This design was run with a modified .lib file in place of the original IHP SG13G2 PDK's. Gate delays, capacitances and power were changed (see the excerpt below), so these are not the results of the original IHP SG13G2. The PDK's .lef, .gds and wire RC files are unchanged.

==> src/rtl/target_acquisition_unit.sv <==
// Radar ping/echo front end. It pings while scanning, times the echo return,
// and raises target_locked after LOCK_COUNT consecutive echoes. While locked it
// periodically re-pings to confirm the target is still there.
//
// Ports:
//   clk             system clock, rising edge
//   rst             synchronous active-high reset
//   scan_for_target level, scanning enabled while high
//   radar_echo      echo detect, sampled only in LISTEN
//   pulse_emitted   one-cycle ping strobe (high while in EMIT)
//   target_locked   lock indication to the weapons control unit
//   distance        last measured echo delay in LISTEN cycles
//   TAU_state       current FSM state (00 IDLE, 01 EMIT, 10 LISTEN, 11 LOCKED)
module target_acquisition_unit #(
   parameter int unsigned LISTEN_TIMEOUT = 8,
   parameter int unsigned LOCK_COUNT     = 2,
   parameter int unsigned LOCK_HOLD      = 10
) (
   input  logic       clk,
   input  logic       rst,
   input  logic       scan_for_target,
   input  logic       radar_echo,
   output logic       pulse_emitted,
   output logic       target_locked,
   output logic [7:0] distance,
   output logic [1:0] TAU_state
);

   localparam int unsigned CNT_W = 8;
   localparam int unsigned HIT_W = 4;

   typedef enum logic [1:0] {
      ST_IDLE   = 2'b00,
      ST_EMIT   = 2'b01,
      ST_LISTEN = 2'b10,
      ST_LOCKED = 2'b11
   } state_t;

   state_t             state;
   logic [CNT_W-1:0]   timer;
   logic [CNT_W-1:0]   hold;
   logic [HIT_W-1:0]   hits;
   logic               track;

   logic [CNT_W-1:0]   timer_inc;
   logic [CNT_W-1:0]   hold_inc;
   logic [HIT_W-1:0]   hits_inc;
   logic [HIT_W-1:0]   hits_sat;
   logic               lock_hit;

   // Incremented counters; hits saturate once lock has been reached.
   assign timer_inc = timer + CNT_W'(1);
   assign hold_inc  = hold + CNT_W'(1);
   assign hits_inc  = hits + HIT_W'(1);
   assign hits_sat  = (hits == HIT_W'(LOCK_COUNT)) ? hits : hits_inc;
   assign lock_hit  = track || (hits_inc == HIT_W'(LOCK_COUNT));

   assign TAU_state = state;

   // State machine with registered outputs; pulse_emitted is raised on entry to EMIT.
   always_ff @(posedge clk) begin
      if (rst) begin
         state         <= ST_IDLE;
         pulse_emitted <= 1'b0;
         target_locked <= 1'b0;
         distance      <= '0;
         timer         <= '0;
         hold          <= '0;
         hits          <= '0;
         track         <= 1'b0;
      end else begin
         pulse_emitted <= 1'b0;
         if (state != ST_IDLE && !scan_for_target) begin
            // Scan dropped: abort to IDLE, keep the last distance.
            state         <= ST_IDLE;
            target_locked <= 1'b0;
            hits          <= '0;
            timer         <= '0;
            track         <= 1'b0;
         end else begin
            case (state)
               ST_IDLE: begin
                  if (scan_for_target) begin
                     state         <= ST_EMIT;
                     pulse_emitted <= 1'b1;
                  end
               end
               ST_EMIT: begin
                  timer <= '0;
                  state <= ST_LISTEN;
               end
               ST_LISTEN: begin
                  if (radar_echo) begin
                     // Echo wins over a coincident timeout.
                     distance <= timer_inc;
                     hits     <= hits_sat;
                     if (lock_hit) begin
                        state         <= ST_LOCKED;
                        target_locked <= 1'b1;
                        hold          <= '0;
                     end else begin
                        state         <= ST_EMIT;
                        pulse_emitted <= 1'b1;
                     end
                  end else if (timer_inc == CNT_W'(LISTEN_TIMEOUT)) begin
                     // Miss: lose any lock and start acquisition over.
                     hits          <= '0;
                     track         <= 1'b0;
                     target_locked <= 1'b0;
                     state         <= ST_EMIT;
                     pulse_emitted <= 1'b1;
                  end else begin
                     timer <= timer_inc;
                  end
               end
               ST_LOCKED: begin
                  hold <= hold_inc;
                  if (hold_inc == CNT_W'(LOCK_HOLD)) begin
                     track         <= 1'b1;
                     state         <= ST_EMIT;
                     pulse_emitted <= 1'b1;
                  end
               end
               default: state <= ST_IDLE;
            endcase
         end
      end
   end

endmodule

==> config.mk <==
export PLATFORM = ihp-sg13g2
export DESIGN_NAME = target_acquisition_unit
export DESIGN_NICKNAME = d
export VERILOG_FILES = /design/src/rtl/target_acquisition_unit.sv
export SDC_FILE = /design/constraint.sdc
export NUM_CORES = 1
export LEC_CHECK = 0
export BUFFER_PORTS_ARGS = -buffer_cell sg13g2_buf_2
export CORE_ASPECT_RATIO = 0.75
export CORE_MARGIN = 18
export CORE_UTILIZATION = 40
export DETAILED_ROUTE_END_ITERATION = 16
export LIB_FILES = /design/modified/sg13g2_stdcell_typ_1p20V_25C.lib
export SYNTH_ARGS = -nofsm -noshare
export SYNTH_HDL_FRONTEND = slang
export SYNTH_SLANG_ARGS = --single-unit
==> constraint.sdc <==
create_clock -name clk -period 0.8 [get_ports clk]
set_input_delay 0 -clock clk [delete_from_list [all_inputs] [get_ports clk]]
set_output_delay 0 -clock clk [all_outputs]
set_load 0.01 [all_outputs]
==> ihp-sg13g2_excerpts/config.mk <==
# Excerpt of ihp-sg13g2/config.mk
# A value set with ?= is a default, which the design's own settings replace.
export DONT_USE_CELLS += \
sg13g2_lgcp_1 \
sg13g2_sighold \
sg13g2_slgcp_1 \
sg13g2_dfrbp_2
export IO_PLACER_V ?= Metal2
export IO_PLACER_H ?= Metal3
export MIN_ROUTING_LAYER    ?= Metal2
export MAX_ROUTING_LAYER    ?= Metal5
==> ihp-sg13g2_excerpts/tech.lef <==
# Excerpt of ihp-sg13g2/lef/sg13g2_tech.lef
LAYER Metal1
  TYPE ROUTING ;
  DIRECTION HORIZONTAL ;
  PITCH 0.42 ;
  WIDTH 0.16 ;
END Metal1
LAYER Metal2
  TYPE ROUTING ;
  DIRECTION VERTICAL ;
  PITCH 0.48 ;
  WIDTH 0.20 ;
END Metal2
LAYER Metal3
  TYPE ROUTING ;
  DIRECTION HORIZONTAL ;
  PITCH 0.42 ;
  WIDTH 0.20 ;
END Metal3
LAYER Metal4
  TYPE ROUTING ;
  DIRECTION VERTICAL ;
  PITCH 0.48 ;
  WIDTH 0.20 ;
END Metal4
LAYER Metal5
  TYPE ROUTING ;
  DIRECTION HORIZONTAL ;
  PITCH 0.42 ;
  WIDTH 0.20 ;
END Metal5
# Excerpt of ihp-sg13g2/lef/sg13g2_stdcell.lef
SITE CoreSite
  CLASS CORE ;
  SIZE 0.48 BY 3.78 ;
END CoreSite
==> ihp-sg13g2_excerpts/setRC.tcl <==
# Excerpt of ihp-sg13g2/setRC.tcl
# kohm/um and pF/um, for estimates until the routed wires are extracted.
set_layer_rc -layer Metal2 -resistance 2.53519E-03 -capacitance 1.69121E-04
set_layer_rc -layer Metal3 -resistance 1.54329E-03 -capacitance 1.82832E-04
set_layer_rc -layer Metal4 -resistance 6.31424E-04 -capacitance 1.66454E-04
set_layer_rc -layer Metal5 -resistance 6.84051E-04 -capacitance 8.57431E-05
set_wire_rc -signal -resistance 2.07259E-03 -capacitance 1.73072E-04
set_wire_rc -clock -resistance 2.48603E-03 -capacitance 1.44812E-04
==> ihp-sg13g2_excerpts/modified/cells.lib <==
/* modified .lib: these are not the original PDK's values */
/* An excerpt, not the whole library; the values are the modified ones that the flow read. It holds,
   for a selection of cell families, the type with the most total area after synthesis (run 1). Some
   cells of the worst setup path after synthesis (run 1) are included. Delay tables are given for
   some arcs of that path, cut to the rows and columns near its slews and loads. Where several
   tables fit an arc's edges, the slowest sets its delay; tables that set no delay on this path are
   left out. The other tables are samples, cut to their first index points. Everything else is left
   out. */
/* /design/modified/sg13g2_stdcell_typ_1p20V_25C.lib (modified) */
library (sg13g2_stdcell_typ_1p20V_25C) {
  delay_model : table_lookup;
  capacitive_load_unit (1,pf);
  leakage_power_unit : "1pW";
  time_unit : "1ns";
  voltage_unit : "1V";
  nom_voltage : 1.2;
  power_lut_template (POWER_7x7ds1) {
    variable_1 : input_transition_time;
    variable_2 : total_output_net_capacitance;
  }
  lu_table_template (TIMING_DELAY_7x7ds1) {
    variable_1 : input_net_transition;
    variable_2 : total_output_net_capacitance;
  }
  power_lut_template (passive_POWER_7x1ds1) {
    variable_1 : input_transition_time;
  }
  cell (sg13g2_a21oi_1) {
    area : 9.072;
    cell_leakage_power : 299.93;
    pin (Y) {
      direction : "output";
      function : "!((A1*A2)+B1)";
      timing () {
        related_pin : "A1";
        timing_sense : negative_unate;
        timing_type : combinational;
        cell_rise (TIMING_DELAY_7x7ds1) {
          index_1 ("0.0186, 0.0966");
          index_2 ("0.001, 0.0234, 0.039");
          values ( \
            "0.0290843, 0.110796, 0.166616", \
            "0.0450416, 0.13092, 0.187004" \
          );
        }
      }
    }
    pin (A1) {
      direction : "input";
      capacitance : 0.00289336;
    }
    pin (A2) {
      direction : "input";
      capacitance : 0.00292751;
    }
    pin (B1) {
      direction : "input";
      capacitance : 0.00276316;
    }
  }
  cell (sg13g2_and2_1) {
    area : 9.072;
    cell_leakage_power : 206.415;
    pin (X) {
      direction : "output";
      function : "(A*B)";
      timing () {
        related_pin : "B";
        timing_sense : positive_unate;
        timing_type : combinational;
        cell_rise (TIMING_DELAY_7x7ds1) {
          index_1 ("0.0186, 0.0966");
          index_2 ("0.001, 0.0234, 0.039");
          values ( \
            "0.051731, 0.101986, 0.133807", \
            "0.0743009, 0.125132, 0.156994" \
          );
        }
      }
    }
    pin (A) {
      direction : "input";
      capacitance : 0.00353416;
    }
    pin (B) {
      direction : "input";
      capacitance : 0.00352521;
    }
  }
  cell (sg13g2_buf_8) {
    area : 23.5872;
    cell_leakage_power : 921.278;
    pin (X) {
      direction : "output";
      function : "A";
      timing () {
        related_pin : "A";
        timing_sense : positive_unate;
        timing_type : combinational;
        cell_rise (TIMING_DELAY_7x7ds1) {
          index_1 ("0.0186, 0.0966, 0.174");
          index_2 ("0.001, 0.1872, 0.312");
          values ( \
            "0.0351984, 0.0810879, 0.108724", \
            "0.0590175, 0.105648, 0.13319", \
            "0.0745139, 0.122381, 0.149864" \
          );
        }
      }
    }
    pin (A) {
      direction : "input";
      capacitance : 0.0093367;
    }
  }
  cell (sg13g2_dfrbpq_1) {
    area : 48.9888;
    cell_leakage_power : 980.191;
    pin (Q) {
      direction : "output";
      function : "IQ";
      timing () {
        related_pin : "CLK";
        timing_sense : non_unate;
        timing_type : rising_edge;
        cell_rise (TIMING_DELAY_7x7ds1) {
          index_1 ("0.0186, 0.0966");
          index_2 ("0.0234, 0.039");
          values ( \
            "0.155089, 0.18541", \
            "0.181791, 0.212194" \
          );
        }
      }
    }
    pin (CLK) {
      direction : "input";
      capacitance : 0.00337901;
      internal_power () {
        rise_power (passive_POWER_7x1ds1) {
          index_1 ("0.0186, 0.0966");
          values ( \
            "0.00762229, 0.00735574" \
          );
        }
      }
    }
    pin (D) {
      direction : "input";
      capacitance : 0.00173194;
    }
    pin (RESET_B) {
      direction : "input";
      capacitance : 0.00620573;
    }
    ff (IQ,IQN) {
      clear : "RESET_B'";
      clocked_on : "CLK";
      next_state : "D";
    }
  }
  cell (sg13g2_inv_1) {
    area : 5.4432;
    cell_leakage_power : 83.1642;
    pin (Y) {
      direction : "output";
      function : "!(A)";
      timing () {
        related_pin : "A";
        timing_sense : negative_unate;
        timing_type : combinational;
        cell_rise (TIMING_DELAY_7x7ds1) {
          index_1 ("0.0186, 0.0966");
          index_2 ("0.001, 0.0234");
          values ( \
            "0.0115162, 0.0475423", \
            "0.0223067, 0.0713322" \
          );
        }
      }
    }
    pin (A) {
      direction : "input";
      capacitance : 0.00263805;
    }
  }
  cell (sg13g2_mux2_1) {
    area : 18.144;
    cell_leakage_power : 433.557;
    pin (X) {
      direction : "output";
      function : "(!S*A0)+(S*A1)";
      timing () {
        related_pin : "S";
        timing_sense : negative_unate;
        timing_type : combinational;
        when : "(A0 * !A1)";
        cell_fall (TIMING_DELAY_7x7ds1) {
          index_1 ("0.0186, 0.0966");
          index_2 ("0.001, 0.0234");
          values ( \
            "0.0859363, 0.126904", \
            "0.106635, 0.147558" \
          );
        }
      }
    }
    pin (A0) {
      direction : "input";
      capacitance : 0.00305861;
    }
    pin (A1) {
      direction : "input";
      capacitance : 0.00317307;
    }
    pin (S) {
      direction : "input";
      capacitance : 0.00555534;
    }
  }
  cell (sg13g2_nand2_1) {
    area : 7.2576;
    cell_leakage_power : 107.244;
    pin (Y) {
      direction : "output";
      function : "!(A*B)";
      timing () {
        related_pin : "A";
        timing_sense : negative_unate;
        timing_type : combinational;
        cell_rise (TIMING_DELAY_7x7ds1) {
          index_1 ("0.0186, 0.0966, 0.174");
          index_2 ("0.001, 0.0234");
          values ( \
            "0.0140852, 0.0538534", \
            "0.0270975, 0.0802981", \
            "0.0335912, 0.101251" \
          );
        }
      }
    }
    pin (A) {
      direction : "input";
      capacitance : 0.00343426;
    }
    pin (B) {
      direction : "input";
      capacitance : 0.00354396;
    }
  }
  cell (sg13g2_nor2_1) {
    area : 7.2576;
    cell_leakage_power : 114.434;
    pin (Y) {
      direction : "output";
      function : "!(A+B)";
      timing () {
        related_pin : "A";
        timing_sense : negative_unate;
        timing_type : combinational;
        cell_rise (TIMING_DELAY_7x7ds1) {
          index_1 ("0.0186, 0.0966");
          index_2 ("0.001, 0.0234, 0.039");
          values ( \
            "0.0276856, 0.114125, 0.173379", \
            "0.043303, 0.134666, 0.19412" \
          );
        }
      }
      internal_power () {
        related_pin : "B";
        rise_power (POWER_7x7ds1) {
          index_1 ("0.0186, 0.0966, 0.174");
          index_2 ("0.001, 0.0234, 0.039");
          values ( \
            "0.00184645, 0.0021918, 0.00219388", \
            "0.00177749, 0.00198243, 0.00201179", \
            "0.00190487, 0.00196415, 0.00197988" \
          );
        }
      }
    }
    pin (A) {
      direction : "input";
      capacitance : 0.0040441;
    }
    pin (B) {
      direction : "input";
      capacitance : 0.00388235;
    }
  }
  cell (sg13g2_o21ai_1) {
    area : 9.072;
    cell_leakage_power : 264.678;
    pin (Y) {
      direction : "output";
      function : "!((A1+A2)*B1)";
      timing () {
        related_pin : "A1";
        timing_sense : negative_unate;
        timing_type : combinational;
        cell_rise (TIMING_DELAY_7x7ds1) {
          index_1 ("0.0186, 0.0966");
          index_2 ("0.001, 0.0234");
          values ( \
            "0.0374312, 0.125231", \
            "0.053395, 0.143378" \
          );
        }
      }
      internal_power () {
        related_pin : "B1";
        rise_power (POWER_7x7ds1) {
          index_1 ("0.0186, 0.0966, 0.174");
          index_2 ("0.001, 0.0234");
          values ( \
            "0.00122556, 0.00159721", \
            "0.00111457, 0.0014264", \
            "0.00122187, 0.00132172" \
          );
        }
      }
    }
    pin (A1) {
      direction : "input";
      capacitance : 0.003911;
    }
    pin (A2) {
      direction : "input";
      capacitance : 0.0038751;
    }
    pin (B1) {
      direction : "input";
      capacitance : 0.00372317;
    }
  }
  cell (sg13g2_or2_1) {
    area : 9.072;
    cell_leakage_power : 213.705;
    pin (X) {
      direction : "output";
      function : "(A+B)";
      timing () {
        related_pin : "A";
        timing_sense : positive_unate;
        timing_type : combinational;
        cell_rise (TIMING_DELAY_7x7ds1) {
          index_1 ("0.0186, 0.0966, 0.174");
          index_2 ("0.001, 0.0234");
          values ( \
            "0.0332564, 0.0721812", \
            "0.0551829, 0.0944165", \
            "0.0693232, 0.10907" \
          );
        }
      }
    }
    pin (A) {
      direction : "input";
      capacitance : 0.00291312;
    }
    pin (B) {
      direction : "input";
      capacitance : 0.0027106;
    }
  }
  cell (sg13g2_tiehi) {
    area : 7.2576;
    cell_leakage_power : 137.617;
    pin (L_HI) {
      direction : "output";
      function : "1";
    }
  }
  cell (sg13g2_xnor2_1) {
    area : 14.5152;
    cell_leakage_power : 274.621;
    pin (Y) {
      direction : "output";
      function : "!(A^B)";
      timing () {
        related_pin : "A";
        timing_sense : non_unate;
        timing_type : combinational;
        cell_rise (TIMING_DELAY_7x7ds1) {
          index_1 ("0.0186, 0.0966, 0.174");
          index_2 ("0.001, 0.0234, 0.039");
          values ( \
            "0.0435169, 0.149132, 0.221078", \
            "0.0655502, 0.174866, 0.247103", \
            "0.0792378, 0.197094, 0.269954" \
          );
        }
      }
    }
    pin (A) {
      direction : "input";
      capacitance : 0.00612775;
    }
    pin (B) {
      direction : "input";
      capacitance : 0.00554626;
    }
  }
}
# results with the modified .lib
; ---- The excerpt's cells in the synthesized netlist (run 1)
[synth_cells_by_type]
columns = cell_type, count, total_area_um2
row1 = dfrbpq_1, 33, 1616.6
row2 = o21ai_1, 25, 226.8
row3 = nor2_1, 29, 210.5
row4 = a21oi_1, 16, 145.2
row5 = nand2_1, 19, 137.9
row6 = and2_1, 8, 72.6
row7 = mux2_1, 3, 54.4
row8 = buf_8, 2, 47.2
row9 = xnor2_1, 3, 43.5
row10 = or2_1, 4, 36.3
row11 = inv_1, 3, 16.3
row12 = tiehi, 1, 7.3
row13 = other types (22), 69, 763.6
row14 = total, 215, 3378.2

; ---- Slew, load and delay along the worst setup path after synthesis (run 1)
; No wires, ideal clock.
[synth_path_start]
path_type = register to register
launch_clk_at_ns = 0.0000
[synth_path_arcs]
columns = cell_type, pins, edge_in_out, input_transition_ns, fanout, output_load_pF, cell_delay_ns
row1 = dfrbpq_1, CLK->Q, rise->rise, 0.0000, 7, 0.0242, 0.1502
row2 = and4_2, A->X, rise->rise, 0.0744, 5, 0.0181, 0.1476
row3 = and3_1, C->X, rise->rise, 0.0523, 4, 0.0161, 0.1216
row4 = mux2_1, S->X, rise->fall, 0.0600, 2, 0.0067, 0.1074
row5 = o21ai_1, A1->Y, fall->rise, 0.0284, 2, 0.0076, 0.0653
row6 = and2_1, B->X, rise->rise, 0.0648, 1, 0.0017, 0.0667
[synth_path_end]
arrival_ns = 0.6589
required_time_ns = 0.7191
slack_ns = 0.0602

# results with the modified .lib
==> results.txt, run 1 <==
die height: 116 um
critical path class: reg2reg
first-pass GRT wire length: 9430 um
# setup viols final: 0
Hold Violations, Final: 0
Sink Count: 33
routed wire length: 5700 um
Final HPWL DP: 4440 um
Setup crit start kind: flop
1st-iter DRT viols: 117
CTS tree: built
CTS max path bufs: 2
most frequent cells in the layout: dfrbpq_1 (33), tiehi (33), nor2_1 (29)
RSZ-0062 raised after global routing: no
Initial DRT Pass Iterations: 4
Routed Metal3 length: 2690 um
synth top area cells: dfrbpq_1 (48%), o21ai_1 (6.7%), nor2_1 (6.2%)
Core Region: 7980 um^2
max-cap violation count: 0
die area: 16400 um^2
input/output buffers: 15
setup TNS: 0 ps
well tap count: 0
Synth cell types: 34
fin crit period: 755 ps
DRC Markers: 0
Worst Tran Pin Value: 293 ps
cell row count: 20
VDD IR max: 4.62 mV
Antenna Nets Post-Route: 0
area delta synth->final: 20.9%
final worst slack: 44.7 ps
Worst-Skew Late Latency: 140 ps
die width: 142 um
GP Congestion: 0.472
slew margin rel.: 88.3%
R2R depth: 5
Congestion Overflow GR: 0
Worst-path clk slew: 30 ps
R2R Setup Slk: 40 ps
register area share after synthesis: 47.9%
Metal4 wire length: 25 um
vias in the first global route: 1692
via count: 1611
dpl ws: 54.8 ps
Post-Syn Area: 3380 um^2
Worst Path Arrival: 810 ps
Worst Path Max Fanout: 5
Syn Inst Count: 215
H-tree depth: 3
wire length on Metal2: 2990 um
top cell type's share of synthesized area: 47.9%
CTS buffer count: 9
crit share post-route: 94.4%
pins over their fanout limit: 0
routed len/inst: 19.2 um
Root Driver: buf_4
reg2reg start: hold[1]
Final Max Slew Viols: 0
area leader, netlist: dfrbpq_1
largest net degree at the start of global routing: 9
Starting Density: 42.3%
GRT Util Overall: 5.07%
initial antenna violation count: 0
layout cell share with drive strength beyond 1: 13.1%
Via density: 5.42
syn_area_per_cell: 15.7 um^2
P_leak: 564 nW
worst path required time: 860 ps
Max Fclk: 1320 MHz
nature of the critical path endpoint: flop
outcome: finished, final reports clean
Yosys warning count: 1
fin nets: 296
diodes inserted: 0
power per standard cell area: 745 nW/um^2
Critical Path Sink: pulse_emitted
start point of the critical path: hold[1]
#FFs+latches synth: 33
R2R Path End: pulse_emitted
I/O pin count: 16
Layout Skew: 2.51 ps
FILL cells: 503
hold crit path type: in2reg
worst min-delay path by stage:
| stage | from | endpoint | slack [ps] | cells after the start |
|---|---|---|---|---|
| finish | radar_echo | hits[1] | 9 | 3 |
| global route | radar_echo | hits[3] | 0.3 | 3 |
| CTS | radar_echo | hits[1] | 1 | 3 |
| detailed placement | rst | distance[0] | 110 | 2 |
| global placement | rst | distance[3] | 100 | 2 |
| floorplan | scan_for_target | hold[1] | 70 | 2 |
worst max-delay path, stage by stage (launching register included):
cell and delay [ps]:
dfrbpq_1 150, and4_2 140, and3_1 130, mux2_1 120, o21ai_1 70, and2_1 70
state kept, by name (all words and copies together) (netlist names):
name	count
TAU_state	2
distance	8
hits	4
hold	8
pulse_emitted	1
target_locked	1
timer	8
track	1
where the power goes:
group	switching (W)	internal [W]
Combinational	0.000121	0.0000557
Clock	0.000473	0.000815
Sequential	0.0000119	0.00156
Total	0.000606	0.00243
cell usage after synthesis (all sizes together):
cell type / count
nor4: 4
a22oi: 6
or2: 4
tiehi: 1
buf: 10
mux2: 3
nand2b: 3
dfrbpq: 33
nor2b: 5
xor2: 3
or4: 1
a21oi: 16
and2: 8
xnor2: 3
nand3b: 7
nand3: 12
nand2: 19
nor3: 6
or3: 2
nand4: 1
nor2: 30
and3: 4
and4: 2
inv: 3
o21ai: 25
a21o: 3
a221oi: 1
repair_timing:
| item | CTS | global route |
|---|---|---|
| setup buffers | 0 | 1 |
| gates resized for setup | 0 | 0 |
| hold buffers | 1 | 0 |
| endpoints found under the hold margin | 3 | 0 |
| setup endpoints to repair | 0 | 6 |
through the flow:
step / total power (W) / area [um^2] / hold WS (ps) / instances / utilization, %
after floorplan: 0.00170 / 3610 / 67.0 / 247 / -
after global placement: 0.00176 / 3830 / 105 / 279 / 48.0
after detailed placement: 0.00176 / 3830 / 105 / 279 / 48.0
after CTS: 0.00308 / 4080 / 1.24 / 296 / 51.1
after global routing: 0.00318 / 4080 / 0.338 / 297 / 51.2
final: 0.00304 / 4080 / 8.81 / 297 / 51.2
layer usage:
| metal | GRT usage (%) | vias to the layer above | part of all wire, % |
|---|---|---|---|
| Metal4 | 0 | 0 | 0.44 |
| Metal3 | 9.30 | 10 | 47 |
| Metal2 | 11.1 | 695 | 52 |
| Metal1 | - | 906 | - |
| Metal5 | 0 | - | 0 |
final cells by class:
class / count / area (um^2) / area share, %
clock buffers: 16 / 232 / 5.69
inverters: 3 / 16.3 / 0.400
multi-input cells: 168 / 1610 / 39.5
flip-flops and latches: 33 / 1620 / 39.6
tie cells: 33 / 240 / 5.86
repair buffers: 44 / 365 / 8.93
kinds of logic (layout without fill, tap and decap cells):
kind of cell,count (synthesis),in the layout,share of synthesized area (%)
buf+inv,13,63,4.14
compound gates,51,51,14.5
other cells,1,33,0.215
simple gates,108,108,29.1
flops,33,33,47.9
mux,3,3,1.61
xor+xnor,6,6,2.58
No activity file was read; power rests on OpenSTA's default activity.
==> run 2, diff against run 1 <==
- clock period: 0.8 -> 0.83 ns (I/O delays scaled with it)
# results with the modified .lib
==> results.txt, run 2 (synthesis results as in run 1) <==
outcome: finished, final reports clean (unchanged)
vias in the first global route: 1647 (was 1692)
dpl cell area: 3800 um^2 (was 3830 um^2)
Initial DRT Pass Iterations: 4 (unchanged)
Starting Density: 42.3% (unchanged)
input/output buffers: 15 (unchanged)
fin crit period: 785 ps (was 755 ps)
first-pass GRT wire length: 9320 um (was 9430 um)
H-tree depth: 3 (unchanged)
Congestion Overflow GR: 0 (unchanged)
R2R Path End: pulse_emitted (unchanged)
diodes inserted: 0 (unchanged)
power per standard cell area: 726 nW/um^2 (was 745 nW/um^2)
CTS max path bufs: 2 (unchanged)
die height: 116 um (unchanged)
Layout Skew: 4.98 ps (was 2.51 ps)
die width: 142 um (unchanged)
setup TNS: 0 ps (unchanged)
reg2reg start: hold[1] (unchanged)
Final HPWL DP: 4340 um (was 4440 um)
via count: 1593 (was 1611)
Flop pwr share: 51.6% (was 51.8%)
postcts setup bufs: 0 (unchanged)
pins over their fanout limit: 0 (unchanged)
die area: 16400 um^2 (unchanged)
internal power: 0.00235 W (was 0.00243 W)
Core Region: 7980 um^2 (unchanged)
routed len/inst: 19.4 um (was 19.2 um)
nature of the critical path endpoint: flop (unchanged)
P_leak: 573 nW (was 564 nW)
Root Driver: buf_4 (unchanged)
Crit-path slowest cell: and4_2 (was dfrbpq_1)
Worst Path Arrival: 840 ps (was 810 ps)
crit-path cells: and4_2 > and3_2 > mux2_1 > o21ai_1 > and2_1 (was and4_2 > and3_1 > mux2_1 > o21ai_1 > and2_1)
worst path required time: 890 ps (was 860 ps)
hold crit path type: in2reg (unchanged)
max-cap violation count: 0 (unchanged)
Max Fclk: 1270 MHz (was 1320 MHz)
Design Area, Final: 4050 um^2 (was 4080 um^2)
well tap count: 0 (unchanged)
Clk pwr share: 42.7% (was 42.4%)
most frequent cells in the layout: dfrbpq_1 (33), tiehi (33), nor2_1 (29) (unchanged)
slew margin rel.: 93.5% (was 88.3%)
cell row count: 20 (unchanged)
VDD IR max: 8.50 mV (was 4.62 mV)
R2R depth: 5 (unchanged)
Sink Count: 33 (unchanged)
CTS tree: built (unchanged)
dpl cells: 276 (was 279)
Final Max Slew Viols: 0 (unchanged)
biggest regs: distance (8), hold (8), timer (8) (unchanged)
CTS buffer count: 9 (unchanged)
initial antenna violation count: 0 (unchanged)
GRT Util Overall: 5.10% (was 5.07%)
layout cell share with drive strength beyond 1: 14.0% (was 13.1%)
switching power: 0.000596 W (was 0.000606 W)
critical path class: reg2reg (unchanged)
Via density: 5.44 (was 5.42)
start point of the critical path: hold[1] (unchanged)
fin nets: 292 (was 296)
Setup crit start kind: flop (unchanged)
slowest stage delay, CP: 170 ps (was 150 ps)
# setup viols final: 0 (unchanged)
Hold Violations, Final: 0 (unchanged)
Sw Share: 20.3% (was 19.9%)
crit share post-route: 94.5% (was 94.4%)
I/O pin count: 16 (unchanged)
Worst Tran Pin Value: 164 ps (was 293 ps)
Worst Path Max Fanout: 5 (unchanged)
Comb power frac: 5.7% (was 5.8%)
DRC Markers: 0 (unchanged)
Critical Path Sink: pulse_emitted (unchanged)
1st-iter DRT viols: 61 (was 117)
Worst-path clk slew: 30 ps (about the same)
GP Congestion: 0.471 (was 0.472)
fin cells: 293 (was 297)
R2R Setup Slk: 50 ps (was 40 ps)
Worst-Skew Late Latency: 140 ps (about the same)
Antenna Nets Post-Route: 0 (unchanged)
RSZ-0062 raised after global routing: no (unchanged)
largest net degree at the start of global routing: 9 (unchanged)
area delta synth->final: 19.9% (was 20.9%)
routed wire length: 5680 um (was 5700 um)
-- run 2: cell types whose count changed in the layout (fill, tap and decap cells not counted), sizes merged --
cell / previous run / this run
buf: 59 / 55
-- run 2: worst min-delay path by stage --
stage | from | to | slack [ps] | cells past startpoint
after floorplan | scan_for_target | hold[1] | 70 | 2
after global placement | rst | distance[3] | 90 | 2
after detailed placement | rst | distance[3] | 90 | 2
after CTS | scan_for_target | hold[1] | 9 | 3
after global routing | scan_for_target | hold[1] | 9 | 3
final | scan_for_target | hold[1] | 10 | 3
-- run 2: power by group through the flow --
| stage | combinational [W] | clock, W | sequential, W |
|---|---|---|---|
| after detailed placement | 0.000165 | 0 | 0.00153 |
| after global routing | 0.000190 | 0.00136 | 0.00152 |
| after floorplan | 0.000105 | 0 | 0.00153 |
| after global placement | 0.000165 | 0 | 0.00153 |
| after CTS | 0.000168 | 0.00129 | 0.00152 |
| final | 0.000168 | 0.00126 | 0.00152 |
-- run 2: final cells by class --
class	count	area [um^2]
Timing Repair Buffer	40	332
Fill cell	499	3930
Inverter	3	16.3
Multi-Input combinational cell	168	1610
Clock buffer	16	232
Sequential cell	33	1620
Tie cell	33	240
-- run 2: what timing repair did --
action | 4_1_cts | 5_1_grt
gates resized for setup | 0 | 1
endpoints found under the setup margin | 0 | 1
endpoints found under the hold margin | 2 | 0
hold buffers | 1 | 0
-- run 2: critical path, delay by kind of cell (launching register included) --
kind / cells / cell delay, ps
mux: 1 / 110
simple gates: 3 / 370
flops: 1 / 160
compound gates: 1 / 70
-- run 2: per-layer routing --
metal   GRT usage, %  vias up  wire, um
Metal5             0        -         0
Metal4             0        0        10
Metal3          9.15        6      2700
Metal2          11.4      688      2970
Metal1             -      899         -
-- run 2: stage by stage --
step	hold WS, ps	power (W)	utilization (%)	worst slack (ps)
after floorplan	67.0	0.00164	-	90.2
after global placement	93.1	0.00170	47.6	68.9
after detailed placement	94.3	0.00170	47.6	51.9
after CTS	9.02	0.00297	50.7	41.6
after global routing	8.64	0.00307	50.7	3.95
final	13.0	0.00294	50.7	45.5
==> run 3, diff against run 2 <==
- ABC_AREA: unset -> 1
- BUFFER_PORTS_ARGS: -buffer_cell sg13g2_buf_2 -> unset
- CORE_UTILIZATION: 40 -> 62
- DONT_BUFFER_PORTS: unset -> 1
- PLACE_DENSITY: unset -> 0.81
# results with the modified .lib
==> results.txt, run 3 <==
outcome: complete, but fails checks (was finished, final reports clean)
violated checks: setup timing
reg2reg start: timer[0] (was hold[1])
Root Driver: buf_4 (unchanged)
RSZ-0062 raised after global routing: yes (was no)
Worst-path clk slew: 30 ps (about the same)
input/output buffers: 0 (was 15)
synth top area cells: dfrbpq_1 (50%), a21oi_1 (9.2%), nand2_1 (9.2%) (was dfrbpq_1 (48%), o21ai_1 (6.7%), nor2_1 (6.2%))
register area share after synthesis: 49.9% (was 47.9%)
Worst Path Max Fanout: 4 (was 5)
post-synthesis compound-gate area fraction: 15.9% (was 14.5%)
Design Area, Final: 4090 um^2 (was 4050 um^2)
main combinational cell family by area after synthesis: simple AND/OR/NAND/NOR gates (unchanged)
first-pass GRT wire length: 9300 um (was 9320 um)
most frequent cells in the layout: tiehi (33), nand2_1 (31), dfrbpq_1 (30) (was dfrbpq_1 (33), tiehi (33), nor2_1 (29))
dpl cell area: 3590 um^2 (was 3800 um^2)
Sink Count: 33 (unchanged)
Initial DRT Pass Iterations: 4 (unchanged)
via count: 1722 (was 1593)
die width: 120 um (was 142 um)
wire length on Metal2: 3180 um (was 2970 um)
Worst Path Arrival: 910 ps (was 840 ps)
Max Fclk: 1160 MHz (was 1270 MHz)
hold crit path type: in2reg (unchanged)
Metal4 wire length: 244 um (was 10 um)
P_leak: 163 nW (was 573 nW)
mux contribution to synthesized area: 0% (was 1.61%)
biggest regs: distance (8), hold (8), timer (8) (unchanged)
well tap count: 0 (unchanged)
# setup viols final: 4 (was 0)
GP Congestion: 0.453 (was 0.471)
Final HPWL DP: 4060 um (was 4340 um)
Synth cell types: 22 (was 34)
H-tree depth: 3 (unchanged)
power per standard cell area: 844 nW/um^2 (was 726 nW/um^2)
CTS max path bufs: 2 (unchanged)
initial antenna violation count: 0 (unchanged)
area delta synth->final: 26.2% (was 19.9%)
syn_area_per_cell: 14.3 um^2 (was 15.7 um^2)
simple-gate share of the synthesized area: 25.5% (was 29.1%)
routed len/inst: 20.3 um (was 19.4 um)
CTS buffer count: 9 (unchanged)
largest net degree at the start of global routing: 9 (unchanged)
I/O pin count: 16 (unchanged)
slew margin rel.: 93.3% (was 93.5%)
#FFs+latches synth: 33 (unchanged)
Worst-Skew Late Latency: 130 ps (was 140 ps)
Core Region: 5020 um^2 (was 7980 um^2)
Top FF cell, synth: dfrbpq_1 (unchanged)
Congestion Overflow GR: 0 (unchanged)
synth cell count leaders: nand2_1 (41), a21oi_1 (33), dfrbpq_1 (33), inv_1 (28), o21ai_1 (24) (was dfrbpq_1 (33), nor2_1 (29), o21ai_1 (25), nand2_1 (19), a21oi_1 (16))
VDD IR max: 6.10 mV (was 8.50 mV)
start point of the critical path: timer[0] (was hold[1])
cell row count: 16 (was 20)
nature of the critical path endpoint: flop (unchanged)
Routed Metal3 length: 2730 um (was 2700 um)
top cell type's share of synthesized area: 49.9% (was 47.9%)
Starting Density: 64.6% (was 42.3%)
Setup crit start kind: flop (unchanged)
Layout Skew: 4.22 ps (was 4.98 ps)
final worst slack: -30.5 ps (was 45.5 ps)
GRT Util Overall: 7.09% (was 5.10%)
critical path class: reg2reg (unchanged)
min-delay src: scan_for_target (unchanged)
die area: 11800 um^2 (was 16400 um^2)
Yosys warning count: 1 (unchanged)
max-cap violation count: 0 (unchanged)
Via density: 5.68 (was 5.44)
pins over their fanout limit: 0 (unchanged)
Overall Power: 0.00346 W (was 0.00294 W)
1st-iter DRT viols: 108 (was 61)
diodes inserted: 0 (unchanged)
routed wire length: 6160 um (was 5680 um)
vias in the first global route: 1656 (was 1647)
most frequent cell after synthesis: nand2_1 (was dfrbpq_1)
fin nets: 302 (was 292)
DRC Markers: 0 (unchanged)
FILL cells: 205 (was 499)
area leader, netlist: dfrbpq_1 (unchanged)
Syn Inst Count: 226 (was 215)
xor and xnor area share after synthesis: 2.69% (was 2.58%)
Hold Violations, Final: 0 (unchanged)
Post-Syn Area: 3240 um^2 (was 3380 um^2)
most common cell after layout, fill and taps aside: tiehi
crit share post-route: 104% (was 94.5%)
Worst Tran Pin Value: 168 ps (was 164 ps)
CTS tree: built (unchanged)
setup TNS: -43.1 ps (was 0 ps)
fin crit period: 861 ps (was 785 ps)
die height: 98.6 um (was 116 um)
layout cell share with drive strength beyond 1: 19.1% (was 14.0%)
Antenna Nets Post-Route: 0 (unchanged)
Final Max Slew Viols: 0 (unchanged)
worst path required time: 880 ps (was 890 ps)
## run 3: cell type report
type	instances	area, um^2	area share [%]
flip-flops and latches	33	1620	39.6
multi-input cells	159	1540	37.7
repair buffers	32	281	6.87
tie cells	33	240	5.85
clock buffers	16	232	5.67
inverters	30	176	4.30
## run 3: routing by layer
layer   global-route usage (%)  up-vias  part of all wire, %
Metal4                       0        4                  4.0
Metal5                       0        -                0.065
Metal1                       -      895                    -
Metal3                    12.0       59                   44
Metal2                    17.0      764                   52
## run 3: kinds of logic (layout without fill, tap and decap cells)
family / Yosys count / count (layout)
other: 1 / 33
buffers and inverters: 33 / 78
flip-flops: 33 / 33
XOR/XNOR: 6 / 6
AO/OA/AOI/OAI: 57 / 57
AND/OR/NAND/NOR: 96 / 96
## run 3: final timing paths
kind	endpoint	slack, ps	cells past startpoint
setup / recovery	hits[2]	-30	12
hold / removal	pulse_emitted	20	4
setup reg to reg	hits[2]	-30	12
hold reg to reg	track	200	2
## run 3: repair_timing
item | 4_1_cts | 5_1_grt
hold buffers | 3 | 0
setup buffers | 0 | 10
resized for setup | 0 | 32
hold endpoints to repair | 11 | 0
setup endpoints to repair | 0 | 17
## run 3: through the flow
step	setup slack [ps]	hold WS [ps]	util, %	std cells
floorplan	62.9	35.3	-	258
global placement	21.9	37.4	71.5	274
detailed placement	18.2	37.6	71.5	274
CTS	10.7	7.06	77.1	293
global route	-78.6	15.1	81.5	303
finish	-30.5	16.8	81.5	303
## run 3: critical path, stage by stage (launching register included)
cell	delay [ps]
dfrbpq_1	140
nand3_1	80
nor2b_2	70
nand2_2	50
nor2_2	50
nand3_1	70
nand3_1	60
nand2_2	40
nand2_2	40
buf_8	50
buf_1	40
nand2_1	40
a21oi_1	40
## run 3: where the power goes
group	switching, W	internal, W
clock network	0.000460	0.000787
registers	0.0000947	0.00159
logic	0.000363	0.000157
